`src/rtl/est_ram_arbiter.sv`:
```
// Single-port access arbiter for the estimation-chain RAM.
// It shares one RAM port between three requesters: the MMSE writer, the
// channel-averaging engine (reads, writes, and locked pairs) and the equalizer
// read port. Read data comes back one cycle after the grant.
//
// Ports:
//   clk, rst                          clock, synchronous active-high reset
//   mmse_req/addr/wdata, mmse_gnt     MMSE write port
//   avg_req/we/lock/addr/wdata        averaging request (lock reserves next cycle)
//   avg_gnt, avg_rvalid, avg_rdata    averaging grant and read return
//   eq_req/addr, eq_gnt               equalizer read request and grant
//   eq_rvalid, eq_rdata               equalizer read return
//   ram_en/we/addr/wdata, ram_rdata   RAM macro port (rdata valid 1 cycle after read)
module est_ram_arbiter #(
    parameter int unsigned ADDR_WIDTH   = 10,
    parameter int unsigned DATA_WIDTH   = 16,
    parameter int unsigned STARVE_LIMIT = 4
) (
    input  logic                  clk,
    input  logic                  rst,
    input  logic                  mmse_req,
    input  logic [ADDR_WIDTH-1:0] mmse_addr,
    input  logic [DATA_WIDTH-1:0] mmse_wdata,
    output logic                  mmse_gnt,
    input  logic                  avg_req,
    input  logic                  avg_we,
    input  logic                  avg_lock,
    input  logic [ADDR_WIDTH-1:0] avg_addr,
    input  logic [DATA_WIDTH-1:0] avg_wdata,
    output logic                  avg_gnt,
    output logic                  avg_rvalid,
    output logic [DATA_WIDTH-1:0] avg_rdata,
    input  logic                  eq_req,
    input  logic [ADDR_WIDTH-1:0] eq_addr,
    output logic                  eq_gnt,
    output logic                  eq_rvalid,
    output logic [DATA_WIDTH-1:0] eq_rdata,
    output logic                  ram_en,
    output logic                  ram_we,
    output logic [ADDR_WIDTH-1:0] ram_addr,
    output logic [DATA_WIDTH-1:0] ram_wdata,
    input  logic [DATA_WIDTH-1:0] ram_rdata
);

    localparam int unsigned CNT_W = 4;
    localparam logic [CNT_W-1:0] LIMIT = CNT_W'(STARVE_LIMIT);

    logic             rr_r;
    logic             lock_r;
    logic [CNT_W-1:0] avg_cnt;
    logic [CNT_W-1:0] eq_cnt;
    logic             avg_rvalid_r;
    logic             eq_rvalid_r;
    logic             avg_starved;
    logic             eq_starved;

    // A counter only reaches the limit while its requester keeps asking.
    assign avg_starved = avg_req && (avg_cnt == LIMIT);
    assign eq_starved  = eq_req  && (eq_cnt  == LIMIT);

    // Grant selection: lock, then starvation, then MMSE, then round-robin.
    always_comb begin
        mmse_gnt = 1'b0;
        avg_gnt  = 1'b0;
        eq_gnt   = 1'b0;
        if (rst) begin
            mmse_gnt = 1'b0;
        end else if (lock_r && avg_req) begin
            avg_gnt = 1'b1;
        end else if (avg_starved && eq_starved) begin
            avg_gnt = ~rr_r;
            eq_gnt  = rr_r;
        end else if (avg_starved) begin
            avg_gnt = 1'b1;
        end else if (eq_starved) begin
            eq_gnt = 1'b1;
        end else if (mmse_req) begin
            mmse_gnt = 1'b1;
        end else if (avg_req && eq_req) begin
            avg_gnt = ~rr_r;
            eq_gnt  = rr_r;
        end else if (avg_req) begin
            avg_gnt = 1'b1;
        end else if (eq_req) begin
            eq_gnt = 1'b1;
        end
    end

    // RAM port mux from the winner; address and data are zero when idle.
    always_comb begin
        ram_en    = mmse_gnt | avg_gnt | eq_gnt;
        ram_we    = mmse_gnt | (avg_gnt & avg_we);
        ram_addr  = '0;
        ram_wdata = '0;
        if (mmse_gnt) begin
            ram_addr  = mmse_addr;
            ram_wdata = mmse_wdata;
        end else if (avg_gnt) begin
            ram_addr  = avg_addr;
            ram_wdata = avg_wdata;
        end else if (eq_gnt) begin
            ram_addr  = eq_addr;
        end
    end

    // Arbitration state and read-return flags.
    always_ff @(posedge clk) begin
        if (rst) begin
            rr_r         <= 1'b0;
            lock_r       <= 1'b0;
            avg_cnt      <= '0;
            eq_cnt       <= '0;
            avg_rvalid_r <= 1'b0;
            eq_rvalid_r  <= 1'b0;
        end else begin
            if (avg_gnt) begin
                rr_r <= 1'b1;
            end else if (eq_gnt) begin
                rr_r <= 1'b0;
            end
            lock_r       <= avg_gnt & avg_lock;
            avg_rvalid_r <= avg_gnt & ~avg_we;
            eq_rvalid_r  <= eq_gnt;
            if (avg_req && !avg_gnt) begin
                avg_cnt <= (avg_cnt == LIMIT) ? avg_cnt : avg_cnt + CNT_W'(1);
            end else begin
                avg_cnt <= '0;
            end
            if (eq_req && !eq_gnt) begin
                eq_cnt <= (eq_cnt == LIMIT) ? eq_cnt : eq_cnt + CNT_W'(1);
            end else begin
                eq_cnt <= '0;
            end
        end
    end

    // A read granted just before reset must not report valid data.
    assign avg_rvalid = avg_rvalid_r & ~rst;
    assign eq_rvalid  = eq_rvalid_r  & ~rst;
    assign avg_rdata  = ram_rdata;
    assign eq_rdata   = ram_rdata;

endmodule

```
`config.mk`:
```
export PLATFORM = asap7
export DESIGN_NAME = est_ram_arbiter
export DESIGN_NICKNAME = d
export VERILOG_FILES = /design/src/rtl/est_ram_arbiter.sv
export SDC_FILE = /design/constraint.sdc
export NUM_CORES = 1
export LEC_CHECK = 0
export BUFFER_PORTS_ARGS = -buffer_cell BUFx2_ASAP7_75t_R
export CAP_MARGIN = 0
export CORE_UTILIZATION = 28
export CORNER = TC
export CTS_CLUSTER_SIZE = 40
export DETAILED_ROUTE_END_ITERATION = 8
export GPL_ROUTABILITY_DRIVEN = 0
export PLACE_DENSITY = 0.76
export SKIP_CTS_REPAIR_TIMING = 1
export SYNTH_ARGS = -nofsm -noshare
export SYNTH_HDL_FRONTEND = slang
export SYNTH_SLANG_ARGS = --single-unit
```
`constraint.sdc`:
```
# times in ps, capacitances in fF
create_clock -name clk -period 291 [get_ports clk]
set_input_delay 14.55 -clock clk [delete_from_list [all_inputs] [get_ports clk]]
set_output_delay 14.55 -clock clk [all_outputs]
set_load 1 [all_outputs]
```
==> results of run 1 <==
[layout by cell type (no fill, tap or decap), types with 6 or more instances in the layout]
| master | count |
|---|---|
| INVx1 | 10 |
| AO222x2 | 10 |
| DFFHQNx1 | 12 |
| BUFx2 | 80 |
| AO22x2 | 16 |
| AND2x2 | 6 |
| BUFx3 | 35 |
[report_power, final]
| part | leakage, nW | internal, mW | total, mW | switching [mW] |
|---|---|---|---|---|
| Combinational | 20.2 | 0.0378 | 0.0591 | 0.0213 |
| Sequential | 2.66 | 0.0506 | 0.0516 | 0.00108 |
| Clock | 0.341 | 0.0168 | 0.0332 | 0.0164 |
| Total | 23.2 | 0.105 | 0.144 | 0.0388 |
[per-stage QoR]
| stage | utilization [%] | instances | setup WS [ps] |
|---|---|---|---|
| 2_1_floorplan | - | 131 | 23.9 |
| 3_3_place_gp | 41.1 | 253 | 19.8 |
| 3_5_place_dp | 41.1 | 253 | 14.3 |
| 4_1_cts | 41.8 | 257 | -34.5 |
| 5_1_grt | 43.8 | 264 | -35.6 |
| 6_report | 43.8 | 264 | -25.5 |
[cell families (layout without fill, tap and decap cells)]
logic type      after synthesis  in the layout  synth area share, %
buf+inv                      51            130                 22.8
compound gates               36             36                 33.4
simple gates                 28             28                 17.5
flops                        12             12                 22.2
xor+xnor                      4              4                 4.06
[synth_stat cells]
cell	n	area, um^2
BUFx2	33	2.41
AO22x2	16	2.33
DFFHQNx1	12	3.50
AO222x2	10	1.75
INVx1	10	0.437
AND2x2	6	0.525
BUFx3	5	0.437
AND4x1	4	0.408
NOR2x1	4	0.350
OR3x1	4	0.350
XOR2x2	4	0.642
AND3x1	3	0.262
AO21x1	3	0.262
NAND2x1	2	0.175
OA211x2	2	0.233
OAI21x1	2	0.233
OR4x1	2	0.204
AND5x1	1	0.117
AO211x2	1	0.233
AO32x1	1	0.117
AOI21x1	1	0.117
BUFx4f	1	0.117
BUFx6f	1	0.146
INVx2	1	0.0583
NAND3x2	1	0.292
OR2x2	1	0.0875
[final cells by class]
type	count	area, um^2	share of cell area, %
repair buffers	115	9.17	38.5
multi-input cells	68	8.69	36.5
flip-flops and latches	12	3.50	14.7
well taps	54	1.57	6.62
inverters	11	0.525	2.21
clock buffers	4	0.335	1.41
[registers in the layout, summed over array words and instances, names as in the netlist]
| signal | cells |
|---|---|
| eq_cnt | 4 |
| avg_rvalid_r | 1 |
| rr_r | 1 |
| avg_cnt | 4 |
| eq_rvalid_r | 1 |
| lock_r | 1 |
[worst max path at each step]
| stage | start | end | slack (ps) | cells past startpoint |
|---|---|---|---|---|
| floorplan | avg_cnt[1]$_SDFFE_PP0N_ | ram_addr[0] | 24 | 6 |
| global placement | avg_cnt[3]$_SDFFE_PP0N_ | ram_addr[7] | 20 | 7 |
| detailed placement | avg_cnt[3]$_SDFFE_PP0N_ | ram_addr[9] | 14 | 7 |
| CTS | avg_cnt[3]$_SDFFE_PP0N_ | ram_addr[9] | -34 | 7 |
| global route | avg_cnt[3]$_SDFFE_PP0N_ | ram_addr[6] | -36 | 7 |
| finish | avg_cnt[3]$_SDFFE_PP0N_ | ram_addr[4] | -25 | 7 |
[routing by layer]
layer,wire (um),part of all wire (%),vias to the layer above
M6,7,1.5,0
M5,75,16,25
M7,0,0,-
M4,55,11,97
M3,192,40,121
M2,151,31,723
M1,-,-,608
[worst register-to-register path: cells and delay by family (launching register included)]
family	cells	stage delay, ps
and+or+nand+nor	4	117
DFF	1	60
AOI/OAI and AO/OA	1	32
buffers and inverters	1	25
==> impl_metrics.py, run 1 <==
metrics = {
    "outcome": {
        "status": "finished, violations left",
        "violations": "setup timing",
    },
    "timing": {
        "fin_crit_ps": 316,
        "relSlewSlack_pct": 84.6,
        "fin_skew_ps": 2.41,
        "tns_ps": -573,
        "worstMarginPinSlew_ps": 49.2,
        "maxSlewViolCount": 0,
        "setup_viol": 28,
        "hold_ws_ps": 7.48,
        "hold_viol": 0,
        "rsz0062_at_grt": "true",
        "max_freq_mhz": 3160,
        "fin_ws_ps": -25.5,
        "fin_crit_sh_pct": 109,
    },
    "clocking": {
        "clock_latency_ps": 40,
        "cts_root_buffer": "BUFx2",
        "cts_tree": "done",
        "clock-sinks": 12,
        "clkTransAtPathRegs_ps": 23,
        "clk_path_buf_depth": 2,
        "cts_max_level": 1,
        "cts_buffers": 3,
    },
    "worst_setup_path": {
        "ff2ff_setup_slack_ps": 45,
        "crit-reg2reg-launch": "avg_cnt[3]$_SDFFE_PP0N_",
        "max_stage_delay_ps": 60,
        "startpoint_type": "flip-flop",
        "cp_slowest_cell": "DFFHQNx1",
        "cp-end-kind": "output pin",
        "r2r-end": "eq_cnt[2]$_SDFFE_PP0N_",
        "critical_path.top_delay_family": "compound AO/OA/AOI/OAI gates",
        "setup.worst_path.class": "reg -> out",
        "cp.arrival_ps": 302,
        "ff2ff_path_depth": 6,
        "required_ps": 276,
        "crit_buf_inv": 2,
        "crit_path_cell_trace": "NAND2x1 > OR4x1 > AO32x1 > AOI21x1 > BUFx10 > AO222x2 > BUFx3",
        "path_max_fanout": 16,
    },
    "die": {
        "core_area_um2": 54.3,
        "initial_core_util_pct": 29.1,
        "dieArea_um2": 90.4,
        "io_pins": 150,
        "die_w_um": 9.51,
        "fp-row-count": 27,
        "die_height_um": 9.51,
    },
    "routing": {
        "via_count": 1574,
        "drtPass1Iterations": 3,
        "drt_iter0_drc": 49,
        "routed_wl_um": 482,
        "viasPerCell": 5.96,
        "drc": 0,
        "ant_nets": 0,
        "wire_per_inst_um": 1.83,
    },
    "min_path": {
        "hold_class": "in -> reg",
        "min_from": "rst",
        "holdPathEnd": "eq_cnt[0]$_SDFFE_PP0N_",
        "holdPathStages": 3,
    },
    "place": {
        "placed_cell_area_um2": 22.4,
        "port_buffers": 101,
        "place_hpwl_um": 393,
    },
    "synth": {
        "syn_area_um2": 15.8,
        "synth_seq_cells": 12,
        "avgSynthCellArea_um2": 0.121,
        "synth_cell_types": 26,
        "yosysWarnings": 1,
        "synth-seq-area-share_pct": 22.2,
        "syn-num-nets": 216,
        "netlist_instances": 131,
    },
    "power": {
        "fin_total_pwr_uw": 144,
        "peakVddDrop_mv": 1.26,
        "leakagePower_nw": 23.2,
        "p_per_area_mw_per_mm2": 6050,
    },
    "global_route": {
        "m2_usage_pct": 11.5,
        "first_global_vias": 1523,
        "grt_pass1_wl_um": 682,
        "grtUsageTotal_pct": 5.90,
        "grt_max_degree": 33,
        "top_usage_layer": "M2",
        "grt_overflow_total": 0,
        "use_m3_pct": 9.44,
        "gr-usage-m4_pct": 2.76,
    },
    "final_layout": {
        "stdcell_area_um2": 23.8,
        "drive_above_1_share_pct": 76.7,
        "nNetsFinal": 296,
        "nFillCells": 276,
        "syn_to_final_growth_pct": 50.7,
        "num_antenna_cells": 0,
    },
    "job": {
        "drv_cap": 0,
    },
}
(Power assumes the default switching activity.)
==> run 2, diff against run 1 <==
Settings changed: CTS_BUF_LIST from default to BUFx8_ASAP7_75t_R.
==> impl_metrics.py, run 2 (same netlist as run 1, synthesis figures left out) <==
metrics = {
    "power": {
        "comb_power_share_pct": 34.2,
        "leakagePower_nw": 24.7,
        "fin_total_pwr_uw": 177,
        "switching_share_pct": 22.8,
        "internal-power_uw": 136,
        "p_switching_uw": 40.3,
        "seqPwrFrac_pct": 29.7,
        "power_frac_clock_pct": 36.1,
        "p_per_area_mw_per_mm2": 7160,
        "peakVddDrop_mv": 2.38,
    },
    "timing": {
        "fin_crit_sh_pct": 108,
        "hold_ws_ps": 0.860,
        "fin_crit_ps": 314,
        "fin_ws_ps": -22.6,
        "hold_viol": 0,
        "worstMarginPinSlew_ps": 45.8,
        "maxSlewViolCount": 0,
        "fin_skew_ps": 0.878,
        "rsz0062_at_grt": "true",
        "tns_ps": -533,
        "setup_viol": 28,
        "max_freq_mhz": 3190,
        "relSlewSlack_pct": 85.7,
    },
    "worst_setup_path": {
        "max_stage_delay_ps": 56,
        "crit_path_cell_trace": "NAND2x1 > OR3x1 > AO32x1 > AOI21x1 > BUFx10 > AO222x2 > BUFx3",
        "required_ps": 276,
        "cp-end-kind": "output pin",
        "ff2ff_path_depth": 7,
        "setup.worst_path.class": "reg -> out",
        "startpoint_type": "flip-flop",
        "cp.arrival_ps": 299,
        "crit_path_end": "ram_addr[9]",
        "path_max_fanout": 8,
        "cp_slowest_cell": "DFFHQNx1",
        "crit_start": "avg_cnt[3]$_SDFFE_PP0N_",
        "ff2ff_setup_slack_ps": 30,
        "crit-reg2reg-launch": "rr_r$_SDFFE_PP0P_",
        "r2r-end": "lock_r$_SDFF_PP0_",
    },
    "place": {
        "placed_cells": 253,
        "placed_cell_area_um2": 22.4,
        "place_hpwl_um": 393,
        "place_ws_ps": 14.3,
        "port_buffers": 101,
    },
    "routing": {
        "ant_nets": 0,
        "routed_wl_um": 491,
        "drt_iter0_drc": 46,
        "viasPerCell": 6.04,
        "via_count": 1632,
        "drtPass1Iterations": 2,
        "wire_per_inst_um": 1.82,
        "drc": 0,
    },
    "die": {
        "dieArea_um2": 90.4,
        "fp-row-count": 27,
        "die_w_um": 9.51,
        "initial_core_util_pct": 29.1,
        "die_height_um": 9.51,
        "core_area_um2": 54.3,
        "io_pins": 150,
    },
    "final_layout": {
        "multi_input_area_um2": 8.69,
        "top_regs": "avg_cnt: 4 flops, eq_cnt: 4 flops",
        "nFillCells": 265,
        "syn_to_final_growth_pct": 56.1,
        "layout_commonest_cell": "BUFx2",
        "nNetsFinal": 302,
        "stdcell_area_um2": 24.7,
        "final_cell_mix": "BUFx2, BUFx3, AO22x2",
        "final_cell_count_no_fill": 270,
        "fin_util_pct": 45.4,
        "regArea_um2": 3.50,
        "num_antenna_cells": 0,
        "drive_above_1_share_pct": 77.8,
    },
    "global_route": {
        "grtUsageTotal_pct": 5.96,
        "grt_max_degree": 33,
        "grt_overflow_total": 0,
        "first_global_vias": 1535,
        "grt_pass1_wl_um": 682,
    },
    "clocking": {
        "clkTransAtPathRegs_ps": 12,
        "cts_root_buffer": "BUFx8",
        "clock-sinks": 12,
        "clock_latency_ps": 42,
        "cts_max_level": 1,
        "cts_tree": "done",
        "clk_path_buf_depth": 2,
        "cts_buffers": 3,
    },
    "min_path": {
        "hold_class": "in -> reg",
    },
    "outcome": {
        "status": "finished, violations left",
        "violations": "setup timing",
    },
    "job": {
        "drv_cap": 0,
    },
}
-- run 2: final cells by class --
class	instances	share of cell area, %
clock buffers	4	2.84
inverters	11	2.19
multi-input cells	68	35.2
flip-flops and latches	12	14.2
well taps	54	6.39
repair buffers	121	39.1
-- run 2: power by group through the flow --
stage | registers (mW) | logic (mW) | clock network (mW)
after floorplan | 0.0541 | 0.0339 | 0
after global placement | 0.0536 | 0.0540 | 0
after detailed placement | 0.0537 | 0.0540 | 0
after CTS | 0.0524 | 0.0542 | 0.0640
after global routing | 0.0524 | 0.0631 | 0.0662
final | 0.0524 | 0.0604 | 0.0637
-- run 2: worst max-delay path, delay by kind of cell, from the launching register on --
kind,cells,cell delay (ps)
AOI/OAI and AO/OA,3,99
DFF,1,56
and+or+nand+nor,2,48
buffers and inverters,2,51
-- run 2: routing by layer --
metal  vias up  global-route usage [%]  routed length (um)
M2         748                    11.4                 156
M1         620                       -                   -
M3         136                    9.40                 185
M5          25                    5.76                  81
M6           0                    1.10                   7
M4         103                    2.76                  60
M7           -                       0                   0
-- run 2: how the worst min path moves through the flow --
| stage | slack, ps | cells past startpoint | from | endpoint |
|---|---|---|---|---|
| after global placement | 29 | 0 | ram_rdata[11] | avg_rdata[11] |
| after CTS | -8 | 2 | avg_lock | lock_r$_SDFF_PP0_ |
| after detailed placement | 29 | 0 | ram_rdata[11] | avg_rdata[11] |
| after global routing | 2 | 2 | eq_req | eq_cnt[1]$_SDFFE_PP0N_ |
| after floorplan | 17 | 1 | eq_req | eq_cnt[1]$_SDFFE_PP0N_ |
| final | 0.9 | 2 | eq_req | eq_cnt[1]$_SDFFE_PP0N_ |
==> run 3, diff against run 2 <==
Settings changed: TNS_END_PERCENT from default to 1.
==> impl_metrics.py, run 3 (same netlist as run 1, synthesis figures left out) <==
metrics = {
    "outcome": {
        "status": "finished, violations left",
        "violations": "setup timing",
    },
    "job": {
        "drv_cap": 0,
    },
    "timing": {
        "maxSlewViolCount": 0,
        "rsz0062_at_grt": "true",
        "fin_crit_ps": 314,
        "hold_viol": 0,
        "fin_skew_ps": 0.865,
        "setup_viol": 28,
        "fin_ws_ps": -22.7,
        "relSlewSlack_pct": 85.5,
        "max_freq_mhz": 3190,
        "fin_crit_sh_pct": 108,
        "worstMarginPinSlew_ps": 46.4,
    },
    "worst_setup_path": {
        "ff2ff_path_depth": 7,
        "required_ps": 276,
        "cp-end-kind": "output pin",
        "critical_path.top_delay_family": "compound AO/OA/AOI/OAI gates",
        "crit_path_cell_trace": "INVx2 > OR4x1 > AO32x1 > AOI21x1 > BUFx10 > AO222x2 > BUFx3",
        "max_stage_delay_ps": 58,
        "cp.arrival_ps": 299,
        "crit-reg2reg-launch": "rr_r$_SDFFE_PP0P_",
        "cp_slowest_cell": "DFFHQNx1",
        "startpoint_type": "flip-flop",
        "r2r-end": "lock_r$_SDFF_PP0_",
        "crit_buf_inv": 3,
        "setup.worst_path.class": "reg -> out",
        "path_max_fanout": 8,
        "ff2ff_setup_slack_ps": 31,
    },
    "final_layout": {
        "syn_to_final_growth_pct": 56.0,
        "final_cell_mix": "BUFx2, BUFx3, AO22x2",
        "nFillCells": 265,
        "layout_commonest_cell": "BUFx2",
        "drive_above_1_share_pct": 77.8,
        "top_regs": "avg_cnt: 4 flops, eq_cnt: 4 flops",
        "nNetsFinal": 302,
        "num_antenna_cells": 0,
    },
    "place": {
        "place_hpwl_um": 393,
        "place_ws_ps": 14.3,
        "port_buffers": 101,
    },
    "die": {
        "die_w_um": 9.51,
        "core_area_um2": 54.3,
        "dieArea_um2": 90.4,
        "fp-row-count": 27,
        "die_height_um": 9.51,
        "io_pins": 150,
        "initial_core_util_pct": 29.1,
    },
    "min_path": {
        "holdPathEnd": "eq_cnt[1]$_SDFFE_PP0N_",
        "hold_class": "in -> reg",
        "holdPathStages": 2,
        "min_from": "eq_req",
    },
    "routing": {
        "ant_nets": 0,
        "drc": 0,
        "drt_iter0_drc": 44,
        "via_count": 1626,
        "routed_wl_um": 492,
        "drtPass1Iterations": 2,
        "viasPerCell": 6.02,
        "wire_per_inst_um": 1.82,
    },
    "clocking": {
        "cts_root_buffer": "BUFx8",
        "cts_buffers": 3,
        "clock-sinks": 12,
        "clk_path_buf_depth": 2,
        "clkTransAtPathRegs_ps": 12,
        "cts_max_level": 1,
        "clock_latency_ps": 42,
        "cts_tree": "done",
    },
    "global_route": {
        "gr-usage-m4_pct": 2.76,
        "use_m3_pct": 9.40,
        "first_global_vias": 1535,
        "grtUsageTotal_pct": 5.96,
        "grt_pass1_wl_um": 682,
        "grt_max_degree": 33,
        "m2_usage_pct": 11.4,
        "grt_overflow_total": 0,
        "top_usage_layer": "M2",
    },
    "power": {
        "leakagePower_nw": 24.7,
        "peakVddDrop_mv": 2.38,
        "fin_total_pwr_uw": 176,
        "p_per_area_mw_per_mm2": 7160,
    },
}
## run 3: area by class of cell
cell class                      count  area [um^2]  area share (%)
Timing Repair Buffer              121         9.64            39.1
Multi-Input combinational cell     68         8.69            35.3
Sequential cell                    12         3.50            14.2
Tap cell                           54         1.57            6.39
Clock buffer                        4        0.700            2.84
Inverter                           11        0.539            2.19
## run 3: stage by stage
step / utilization [%] / hold WS [ps] / instances / TNS [ps] / area (um^2)
3_5_place_dp: 41.1 / 29.1 / 253 / 0 / 22.4
6_report: 45.4 / 0.781 / 270 / -510 / 24.6
4_1_cts: 42.4 / -7.75 / 257 / -729 / 23.1
3_3_place_gp: 41.1 / 29.1 / 253 / 0 / 22.4
2_1_floorplan: - / 17.3 / 131 / 0 / 15.8
5_1_grt: 45.4 / 1.53 / 270 / -832 / 24.6
## run 3: worst register-to-register path, stage delays in order (launching register included)
cell and delay (ps):
DFFHQNx1 58, INVx2 14, OR4x1 41, AO32x1 37, AOI21x1 27, BUFx6f 30, BUFx3 24, AND2x2 19
## run 3: worst max path at each step
| stage | startpoint | endpoint | slack, ps | cells past startpoint |
|---|---|---|---|---|
| after floorplan | avg_cnt[1]$_SDFFE_PP0N_ | ram_addr[0] | 24 | 6 |
| after global placement | avg_cnt[3]$_SDFFE_PP0N_ | ram_addr[7] | 20 | 7 |
| after detailed placement | avg_cnt[3]$_SDFFE_PP0N_ | ram_addr[9] | 14 | 7 |
| after CTS | avg_cnt[3]$_SDFFE_PP0N_ | ram_addr[9] | -33 | 7 |
| after global routing | avg_cnt[3]$_SDFFE_PP0N_ | ram_addr[5] | -33 | 7 |
| final | rr_r$_SDFFE_PP0P_ | ram_addr[9] | -23 | 7 |
## run 3: power breakdown
group	total, mW	leakage, nW	internal (mW)	switching, mW
Clock	0.0637	0.955	0.0463	0.0174
Sequential	0.0524	2.66	0.0513	0.00110
Combinational	0.0603	21.0	0.0385	0.0218
## run 3: metal layers
metal  share of wire [%]  wire [um]  vias to the layer above
M5                    16         81                       25
M4                    12         60                      103
M6                   1.4          7                        0
M7                     0          0                        -
M2                    32        157                      738
M1                     -          -                      620
M3                    38        185                      140
